## config.mk

```make
export PLATFORM = asap7
export DESIGN_NAME = stream_rr_arbiter
export DESIGN_NICKNAME = d
export VERILOG_FILES = /design/src/rtl/stream_rr_arbiter.sv
export SDC_FILE = /design/constraint.sdc
export NUM_CORES = 1
export LEC_CHECK = 0
export BUFFER_PORTS_ARGS = -buffer_cell BUFx2_ASAP7_75t_R
export CORE_MARGIN = 1
export CORE_UTILIZATION = 47
export CORNER = TC
export CTS_BUF_LIST = BUFx8_ASAP7_75t_R
export DETAILED_ROUTE_END_ITERATION = 6
export PLACE_DENSITY = 0.75
export SETUP_SLACK_MARGIN = 40.0
export SLEW_MARGIN = 20
export SYNTH_ARGS = -nofsm -noshare
export SYNTH_HDL_FRONTEND = slang
export SYNTH_SLANG_ARGS = --single-unit
```

## constraint.sdc

```tcl
# times in ps, capacitances in fF
create_clock -name iCLK -period 250 [get_ports iCLK]
set_clock_uncertainty 20 [all_clocks]
set_input_delay 50 -clock iCLK [delete_from_list [all_inputs] [get_ports iCLK]]
set_output_delay 50 -clock iCLK [all_outputs]
set_load 2 [all_outputs]
```

## src/rtl/stream_rr_arbiter.sv

```systemverilog
// stream_rr_arbiter: round-robin arbiter sharing one registered valid/ready sink between PORTS streams.
// Define STREAM_RR_ARB_SRC_TAG_EN to add the oSrc_BM source-index tag output.
module stream_rr_arbiter #(
    parameter int PORTS    = 4,
    parameter int WIDTH    = 8,
    parameter int BEAT_LEN = 16
) (
    input  logic                     iCLK,
    input  logic                     iRST,
    input  logic [PORTS-1:0]         iValid_AM,
    output logic [PORTS-1:0]         oReady_AM,
    input  logic [PORTS*WIDTH-1:0]   iData_AM,
    output logic                     oValid_BM,
    input  logic                     iReady_BM,
    output logic [WIDTH-1:0]         oData_BM,
    output logic [PORTS-1:0]         oGrant
`ifdef STREAM_RR_ARB_SRC_TAG_EN
    ,
    output logic [$clog2(PORTS)-1:0] oSrc_BM
`endif
);
    localparam int PW = $clog2(PORTS);
    localparam int CW = $clog2(BEAT_LEN + 1);

    typedef enum logic {IDLE, OWN} state_t;

    state_t          state, state_nx;
    logic [PW-1:0]   owner, owner_nx, last, last_nx, idx;
    logic [CW-1:0]   count, count_nx;
    logic            out_free, accept, owner_valid;
    logic [WIDTH-1:0] owner_data;

    always_comb begin
        out_free    = !oValid_BM || iReady_BM;
        owner_valid = 1'b0;
        owner_data  = '0;
        for (int k = 0; k < PORTS; k++) begin
            oGrant[k]    = (state == OWN) && (owner == PW'(k));
            oReady_AM[k] = oGrant[k] && out_free;
            if (owner == PW'(k)) begin
                owner_valid = iValid_AM[k];
                owner_data  = iData_AM[k*WIDTH +: WIDTH];
            end
        end
        accept = (state == OWN) && owner_valid && out_free;
    end

    always_comb begin
        state_nx = state;
        owner_nx = owner;
        last_nx  = last;
        count_nx = count;
        idx      = '0;
        if (state == IDLE) begin
            // Walk offsets from farthest to nearest so the nearest requester after last wins.
            for (int i = PORTS - 1; i >= 0; i--) begin
                idx = PW'((int'(last) + 1 + i) % PORTS);
                if (iValid_AM[idx]) begin
                    state_nx = OWN;
                    owner_nx = idx;
                end
            end
            count_nx = '0;
        end else if (accept && count == CW'(BEAT_LEN - 1)) begin
            state_nx = IDLE;
            last_nx  = owner;
            count_nx = '0;
        end else if (accept) begin
            count_nx = count + 1'b1;
        end else if (out_free && !owner_valid) begin
            state_nx = IDLE;
            last_nx  = owner;
        end
    end

    always_ff @(posedge iCLK) begin
        if (!iRST) begin
            state     <= IDLE;
            owner     <= '0;
            last      <= PW'(PORTS - 1);
            count     <= '0;
            oValid_BM <= 1'b0;
            oData_BM  <= '0;
`ifdef STREAM_RR_ARB_SRC_TAG_EN
            oSrc_BM   <= '0;
`endif
        end else begin
            state <= state_nx;
            owner <= owner_nx;
            last  <= last_nx;
            count <= count_nx;
            if (accept) begin
                oValid_BM <= 1'b1;
                oData_BM  <= owner_data;
`ifdef STREAM_RR_ARB_SRC_TAG_EN
                oSrc_BM   <= owner;
`endif
            end else if (iReady_BM) begin
                oValid_BM <= 1'b0;
            end
        end
    end
endmodule

```

==> impl_metrics.toml, run 1 <==
[run_status]
status = "finished with violations"
violations = "negative setup slack"

[timing]
finalMaxSlewViolations = 0
min_period_ps = 282
setup_violations = 24
setup_ws_ps = -32.0
setup-tns-final_ps = -458
max_freq_ghz = 3.55
hold_viol = 0
max_slew_margin_pct = 84.0
rsz0062_at_grt = "true"
period_share_pct = 113
worstMarginPinSlew_ps = 51.1

[die]
die_y_um = 8.44
initial_core_util_pct = 49.3
die_width_um = 8.44
io_pins = 56
rows = 23
core-area_um2 = 39.6
dieArea_um2 = 71.3

[drt]
first_pass_iters = 3
routed_via_density = 6.02
vias = 1835
wl_per_cell_um = 1.51
drtAntennaViolNets = 0
routed_wirelength_um = 460
drcViolationCount = 0
drt-initial-drc-count = 12

[placed_design]
dp_hpwl_um = 341
dpl_cell_area_um2 = 26.2
portBuffers = 55
finalWeightedCongestion = 0.501

[logic_synthesis]
syn_inst = 174
netlist_area_um2 = 19.5
synth_seq_cells = 19
synth_area_leader_cell = "DFFHQNx1"
avgSynthCellArea_um2 = 0.112
synth_nets = 213
ys_types = 30
synth_warnings = 1
seq_area_frac_synth_pct = 28.4
ys_top_cells_by_area = "DFFHQNx1 (28%), AND2x2 (11%), AO21x1 (9.9%)"
synth_top_area_share_pct = 28.4

[worst_setup_path]
crit_fanout = 4
cpPeakStageDelay_ps = 66
crit_family = "flip-flops"
cp-startpoint = "state"
path_buf_inv = 2
r2r_setup_slack_ps = -18
crit_path_top_delay_cell = "DFFHQNx1"
path_common_cell = "BUFx3"
crit_type = "flip-flop to output pin"
reg2reg_to = "oData_BM[3]"
startpoint_type = "flip-flop"
end_kind = "output pin"
reg2regPathDepth = 7
cp_cell_sequence = "BUFx3 > OR3x1 > NOR2x1 > BUFx3"
cp.required_ps = 180
cp_data_arrival_time_ps = 212
rr_startpoint = "owner[0]"

[power]
powerDensity_nw_per_um2 = 12700
p_leak_nw = 30.0
power_w = 0.000370
vdd_drop_max_mv = 4.78

[cts]
cts_tree = "done"
clk_latency_ps = 45
clock_sinks = 19
path_clk_slew_ps = 15
ctsLongestPathBuffers = 2
cts_htree_levels = 1
cts_buffers = 3
clockRootBuffer = "BUFx8"

[final_layout]
antenna_cells = 0
regArea_um2 = 5.54
n_fill_cell = 204
syn_to_final_growth_pct = 49.8
nNetsFinal = 299
fin_area_um2 = 29.2
multi_input_area_um2 = 12.8
drive_above_1_share_pct = 64.1

[global_routing]
grt_pass1_vias = 1833
groute.usage.overall_pct = 8.58
grt-ovfl-total = 0
grt_max_degree = 20
grt_pass1_wl_um = 774

[worst_hold_path]
min_to = "oValid_BM"
hold_depth = 3
hold_start = "iRST"
hold_path_class = "input port to flip-flop"

[run]
drv_cap = 0
==> cell families (layout without fill, tap and decap cells) <==
kind of cell | after synthesis | after routing | synth area share, %
flops | 19 | 19 | 28.4
compound gates | 55 | 55 | 30.0
simple gates | 69 | 69 | 31.4
buf+inv | 30 | 115 | 9.34
xor+xnor | 1 | 1 | 0.822
==> layout by cell type (no fill, tap or decap), types with 2 or more instances in the layout <==
cell type  synthesis  layout
BUFx2              7      44
BUFx3              1      34
AND2x2            25      22
AO21x1            22      21
DFFHQNx1          19      19
INVx1             18      17
BUFx6f             2      13
NAND2x1           14      12
OA211x2           12      12
OR2x2             11      11
OA21x2             8       8
OR3x1              6       6
AND3x1             6       4
AO21x2             3       4
INVx2              1       3
AND2x4             0       3
OAI21x1            3       3
BUFx8              0       3
NOR2x1             3       2
AND3x4             0       2
NAND2x2            0       2
==> flip-flops by register name (all words and copies together) (netlist names) <==
name	count
count	5
oData_BM	8
state	1
last	2
oValid_BM	1
owner	2
==> per-stage QoR <==
step / setup WS (ps) / instances / hold slack, ps / utilization (%)
2_1_floorplan: -2.63 / 174 / 41.9 / -
3_3_place_gp: -5.30 / 287 / 45.5 / 66.2
3_5_place_dp: -7.32 / 287 / 45.9 / 66.2
4_1_cts: -30.6 / 301 / 34.0 / 71.6
5_1_grt: -37.4 / 305 / 37.8 / 73.9
6_report: -32.0 / 305 / 34.3 / 73.9
==> area by class of cell <==
type	instances	area share, %
Clock inverter	1	0.150
Multi-Input combinational cell	125	43.6
Clock buffer	3	1.79
Timing Repair Buffer	91	27.6
Inverter	20	3.29
Sequential cell	19	18.9
Tap cell	46	4.59
==> worst reg2reg max path: stages (launching register included) <==
cell,delay [ps]
DFFHQNx1,70
NOR2x1,25
BUFx3,23
AND2x2,20
AOI22x1,29
BUFx3,33
NAND2x1,10
OA211x2,34
==> metal layers <==
metal,global-route usage [%],wire (um),part of all wire (%),vias up
M4,2.40,37,8.0,43
M3,17.0,211,46,122
M7,0,0,0,-
M1,-,-,-,757
M5,5.42,41,8.9,0
M2,17.4,170,37,913
M6,0,0,0,0
==> Yosys cell counts <==
library cell,n
OA221x2,1
INVx4,1
AND3x1,6
AND5x1,1
AND2x2,25
AO22x1,1
NOR2x1,3
AOI22x1,1
AOI21x1,1
OR4x1,1
OR2x4,1
DFFHQNx1,19
AOI211x1,1
OR5x1,1
XOR2x2,1
AO21x1,22
AO21x2,3
OR2x2,11
OA21x2,8
INVx1,18
OAI21x1,3
OA211x2,12
BUFx3,1
INVx2,1
AO221x1,1
BUFx6f,2
OR3x1,6
BUFx2,7
AO32x1,1
NAND2x1,14
==> worst max-delay path by stage <==
stage                              end  slack, ps  cells past startpoint
final                     oReady_AM[3]        -32                      4
after CTS                 oReady_AM[2]        -31                      5
after floorplan                last[0]         -3                      5
after global placement        count[0]         -5                      7
after global routing      oReady_AM[0]        -37                      5
after detailed placement   oData_BM[0]         -7                      7
==> power by group <==
group / internal [W] / switching (W)
clock network: 0.0000416 / 0.0000285
registers: 0.000108 / 0.00000993
logic: 0.000110 / 0.0000729
total: 0.000259 / 0.000111
==> repair_timing <==
action,4_1_cts,5_1_grt
setup buffers,8,4
pin swaps,15,6
setup endpoints to repair,26,28
hold buffers,0,0
hold endpoints to repair,0,0
gates resized for setup,27,13
cloned,2,0
Note: power is estimated with default switching activity, not from simulation.
==> run 2: changes to the inputs <==
--- a/config.mk
+++ b/config.mk
@@ -9,7 +9,7 @@
 export CORE_MARGIN = 1
 export CORE_UTILIZATION = 47
 export CORNER = TC
-export CTS_BUF_LIST = BUFx8_ASAP7_75t_R
+export CTS_BUF_LIST = BUFx4_ASAP7_75t_R
 export DETAILED_ROUTE_END_ITERATION = 6
 export PLACE_DENSITY = 0.75
 export SETUP_SLACK_MARGIN = 40.0
==> run 2 against run 1 <==
Compared with the run above: the run still ends with negative setup slack unresolved; critical endpoint is now oReady_AM[2]; sequential power is essentially flat; worst hold slack lost 6.8 ps; routed wire length rose by 11%.
==> impl_metrics.toml, run 2 (synthesized netlist as in run 1, its figures left out) <==
[run_status]
status = "finished with violations"
violations = "negative setup slack"

[timing]
min_period_ps = 296
setup_ws_ps = -46.3
setup_violations = 24
fin_hold_ws_ps = 27.5
max_freq_ghz = 3.37
period_share_pct = 119
max_slew_margin_pct = 83.3
worstMarginPinSlew_ps = 53.3
hold_viol = 0
finalMaxSlewViolations = 0
rsz0062_at_grt = "true"

[worst_setup_path]
startpoint_type = "flip-flop"
r2r_setup_slack_ps = -33
cp_data_arrival_time_ps = 226
reg2reg_to = "count[0]"
crit_type = "flip-flop to output pin"
end_kind = "output pin"
crit_fanout = 4
reg2regPathDepth = 8
cp.required_ps = 180
rr_startpoint = "state"

[global_routing]
grt_pass1_wl_um = 812
groute.usage.overall_pct = 8.94
grt_max_degree = 20
grt-ovfl-total = 0
grt_pass1_vias = 1913

[power]
pwr-share-clk_pct = 15.1
seqPwrFrac_pct = 31.0
combinationalPowerShare_pct = 53.9
powerDensity_nw_per_um2 = 12300
swShare_pct = 30.9
p_leak_nw = 32.1
vdd_drop_max_mv = 4.52
power.internal_w = 0.000257
power.net_switching_w = 0.000115
power_w = 0.000372

[final_layout]
largest_register_ffs = 8
syn_to_final_growth_pct = 54.7
reg_top3 = "oData_BM x8, count x5"
nNetsFinal = 311
n_fill_cell = 212
antenna_cells = 0
drive_above_1_share_pct = 65.3
final_common_cell = "BUFx3"
final_util_pct = 76.3
top_register = "oData_BM"
layout_common_cells = "BUFx3 (50), BUFx2 (38), AND2x2 (22), AO21x1 (21), DFFHQNx1 (19)"

[drt]
drt-initial-drc-count = 20
drtAntennaViolNets = 0
routed_wirelength_um = 511
wl_per_cell_um = 1.61
vias = 1940
drcViolationCount = 0
routed_via_density = 6.12
first_pass_iters = 4

[die]
initial_core_util_pct = 49.3
core-area_um2 = 39.6
io_pins = 56
die_y_um = 8.44
dieArea_um2 = 71.3
die_width_um = 8.44
rows = 23

[run]
drv_cap = 0

[placed_design]
finalWeightedCongestion = 0.501
portBuffers = 55
dp_hpwl_um = 341
pre_cts_slack_ps = -7.32

[worst_hold_path]
hold_depth = 3
min_to = "oValid_BM"
hold_start = "iRST"
hold_path_class = "input port to flip-flop"

[cts]
cts_htree_levels = 1
path_clk_slew_ps = 21
clk_latency_ps = 51
cts_tree = "done"
hold_buffers = 0
clockRootBuffer = "BUFx4"
ctsLongestPathBuffers = 2
clock_sinks = 19
cts_buffers = 3
-- run 2: how the worst max path moves through the flow --
stage | startpoint | endpoint | slack (ps) | cells past startpoint
after floorplan | count[0] | last[0] | -3 | 5
after global placement | iReady_BM | count[0] | -5 | 7
after detailed placement | iReady_BM | oData_BM[0] | -7 | 7
after CTS | state | oReady_AM[2] | -40 | 5
after global routing | state | oReady_AM[2] | -53 | 5
final | state | oReady_AM[2] | -46 | 5
-- run 2: final cells by class --
class / instances / area, um^2 / share of cell area [%]
repair buffers: 103 / 9.33 / 30.9
multi-input cells: 125 / 12.6 / 41.7
clock buffers: 4 / 0.408 / 1.35
well taps: 46 / 1.34 / 4.44
inverters: 20 / 0.991 / 3.28
flip-flops and latches: 19 / 5.54 / 18.3
-- run 2: power by group through the flow --
| stage | Combinational, W | Clock, W | Sequential, W |
|---|---|---|---|
| floorplan | 0.000116 | 0 | 0.000119 |
| global placement | 0.000152 | 0 | 0.000120 |
| detailed placement | 0.000154 | 0 | 0.000120 |
| CTS | 0.000183 | 0.0000567 | 0.000115 |
| global route | 0.000208 | 0.0000593 | 0.000116 |
| finish | 0.000200 | 0.0000562 | 0.000115 |
-- run 2: worst max-delay path: stages (launching register included) --
cell	delay, ps
DFFHQNx1	69
INVx2	16
AND3x1	31
BUFx3	23
AND2x4	19
BUFx6f	15
-- run 2: through the flow --
| step | instance area (um^2) | setup TNS [ps] | cells |
|---|---|---|---|
| floorplan | 19.7 | -11.0 | 174 |
| global placement | 26.2 | -58.3 | 287 |
| detailed placement | 26.2 | -82.5 | 287 |
| CTS | 29.0 | -492 | 310 |
| global route | 30.2 | -827 | 317 |
| finish | 30.2 | -680 | 317 |
-- run 2: per-layer routing --
| metal | routed length (um) | GRT usage [%] | vias to the layer above |
|---|---|---|---|
| M1 | - | - | 781 |
| M2 | 180 | 18.3 | 995 |
| M3 | 247 | 18.1 | 124 |
| M4 | 41 | 2.34 | 40 |
| M5 | 41 | 5.10 | 0 |
| M6 | 0 | 0 | 0 |
| M7 | 0 | 0 | - |
-- run 2: what timing repair did --
item / in CTS / in global routing
gates resized for setup: 29 / 20
setup endpoints to repair: 34 / 35
pin swaps: 15 / 7
cloned: 2 / 1
setup buffers: 17 / 6
==> run 3: changes to the inputs <==
--- a/config.mk
+++ b/config.mk
@@ -12,6 +12,7 @@
 export CTS_BUF_LIST = BUFx4_ASAP7_75t_R
 export DETAILED_ROUTE_END_ITERATION = 6
 export PLACE_DENSITY = 0.75
+export RECOVER_POWER = 25
 export SETUP_SLACK_MARGIN = 40.0
 export SLEW_MARGIN = 20
 export SYNTH_ARGS = -nofsm -noshare
==> run 3 against run 2 <==
Compared with the run above: the run still ends with negative setup slack unresolved; highest routed layer unchanged; via count did not move; critical endpoint unchanged; clock power barely moved; largest cell class unchanged; sequential cell count did not move; final area barely moved; die area did not move.
==> impl_metrics.toml, run 3 (synthesized netlist as in run 1, its figures left out) <==
[timing]
max_slew_margin_pct = 83.3
max_freq_ghz = 3.37
rsz0062_at_grt = "true"
setup_ws_ps = -46.3
hold_viol = 0
fin_hold_ws_ps = 27.5
worstMarginPinSlew_ps = 53.3
setup_violations = 24
min_period_ps = 296
finalMaxSlewViolations = 0
period_share_pct = 119

[cts]
cts_buffers = 3
ctsLongestPathBuffers = 2
clk_latency_ps = 51
cts_tree = "done"
clock_sinks = 19
path_clk_slew_ps = 21
clockRootBuffer = "BUFx4"
cts_htree_levels = 1
hold_buffers = 0

[final_layout]
largest_register_ffs = 8
n_fill_cell = 213
reg_top3 = "oData_BM x8, count x5"
top_register = "oData_BM"
fin_area_um2 = 30.2
final_cells = 317
layout_common_cells = "BUFx3 (49), BUFx2 (39), AND2x2 (22), AO21x1 (21), DFFHQNx1 (19)"
regArea_um2 = 5.54
nNetsFinal = 311
multi_input_area_um2 = 12.6
antenna_cells = 0
syn_to_final_growth_pct = 54.6
final_common_cell = "BUFx3"
drive_above_1_share_pct = 65.3

[placed_design]
dpl_cell_area_um2 = 26.2
dp_hpwl_um = 341
finalWeightedCongestion = 0.501
portBuffers = 55
pre_cts_slack_ps = -7.32
dp.cells = 287

[die]
dieArea_um2 = 71.3
core-area_um2 = 39.6
initial_core_util_pct = 49.3
io_pins = 56
die_y_um = 8.44
die_width_um = 8.44
rows = 23

[worst_setup_path]
startpoint_type = "flip-flop"
cp.required_ps = 180
end_kind = "output pin"
crit_type = "flip-flop to output pin"
cp-endpoint = "oReady_AM[2]"
cp_data_arrival_time_ps = 226
reg2reg_to = "count[0]"
r2r_setup_slack_ps = -33
crit_family = "flip-flops"
cp_cell_sequence = "INVx2 > AND3x1 > BUFx3 > AND2x4 > BUFx6f"
crit_cells = 5
crit_fanout = 4
reg2regPathDepth = 8
cpPeakStageDelay_ps = 69
path_buf_inv = 3
crit_path_top_delay_cell = "DFFHQNx1"
rr_startpoint = "state"
cp-startpoint = "state"

[drt]
first_pass_iters = 4
routed_via_density = 6.12
vias = 1940
drtAntennaViolNets = 0
wl_per_cell_um = 1.61
routed_wirelength_um = 511
drt-initial-drc-count = 20
drcViolationCount = 0

[global_routing]
grt_pass1_wl_um = 812
groute.usage.overall_pct = 8.94
grt_max_degree = 20
grt-ovfl-total = 0
grt_pass1_vias = 1913

[run_status]
status = "finished with violations"
violations = "negative setup slack"

[power]
vdd_drop_max_mv = 4.52
p_leak_nw = 32.0
power_w = 0.000372
powerDensity_nw_per_um2 = 12300

[worst_hold_path]
hold_path_class = "input port to flip-flop"

[run]
drv_cap = 0
==> run 3: changes by cell type in the layout (fill, tap and decap cells not counted) <==
cell   before  now
BUFx3      50   49
BUFx2      38   39
==> run 3: metrics by stage <==
stage          TNS, ps  utilization, %
6_report          -680            76.3
5_1_grt           -827            76.3
4_1_cts           -492            73.2
3_5_place_dp     -82.5            66.2
3_3_place_gp     -58.3            66.2
2_1_floorplan    -11.0               -
==> run 3: timing repair <==
item	in CTS	in global routing
endpoints found under the hold margin	0	0
gates cloned	2	1
setup buffers	17	6
resized for setup	29	20
endpoints found under the setup margin	34	35
pin swaps	15	7
==> run 3: worst min-delay path by stage <==
stage / startpoint / end / slack (ps) / cells after the start
floorplan: iRST / oValid_BM / 42 / 2
global placement: count[4] / count[4] / 45 / 2
detailed placement: count[4] / count[4] / 46 / 2
CTS: iReady_BM / oValid_BM / 25 / 4
global route: iRST / oValid_BM / 28 / 3
finish: iRST / oValid_BM / 28 / 3
==> run 3: layer usage <==
metal | global-route usage [%] | wire length [um] | part of all wire, %
M2 | 18.3 | 182 | 36
M3 | 18.1 | 247 | 48
M4 | 2.34 | 39 | 7.6
M5 | 5.10 | 41 | 8.0
M6 | 0 | 0 | 0
M7 | 0 | 0 | 0
==> run 3: final cells by class <==
cell class / count / area share, %
Clock buffer: 4 / 1.35
Multi-Input combinational cell: 125 / 41.7
Tap cell: 46 / 4.44
Sequential cell: 19 / 18.4
Timing Repair Buffer: 103 / 30.9
Inverter: 20 / 3.29
==> run 3: power breakdown <==
group | leakage (nW) | total [W] | internal (W) | switching (W)
logic | 27.3 | 0.000200 | 0.000121 | 0.0000787
registers | 4.23 | 0.000115 | 0.000107 | 0.00000872
clock network | 0.477 | 0.0000562 | 0.0000288 | 0.0000274
total | 32.0 | 0.000372 | 0.000257 | 0.000115
==> run 3: worst min-delay path, stage by stage <==
cell and delay, ps:
BUFx2 26, INVx1 24, AOI21x1 13
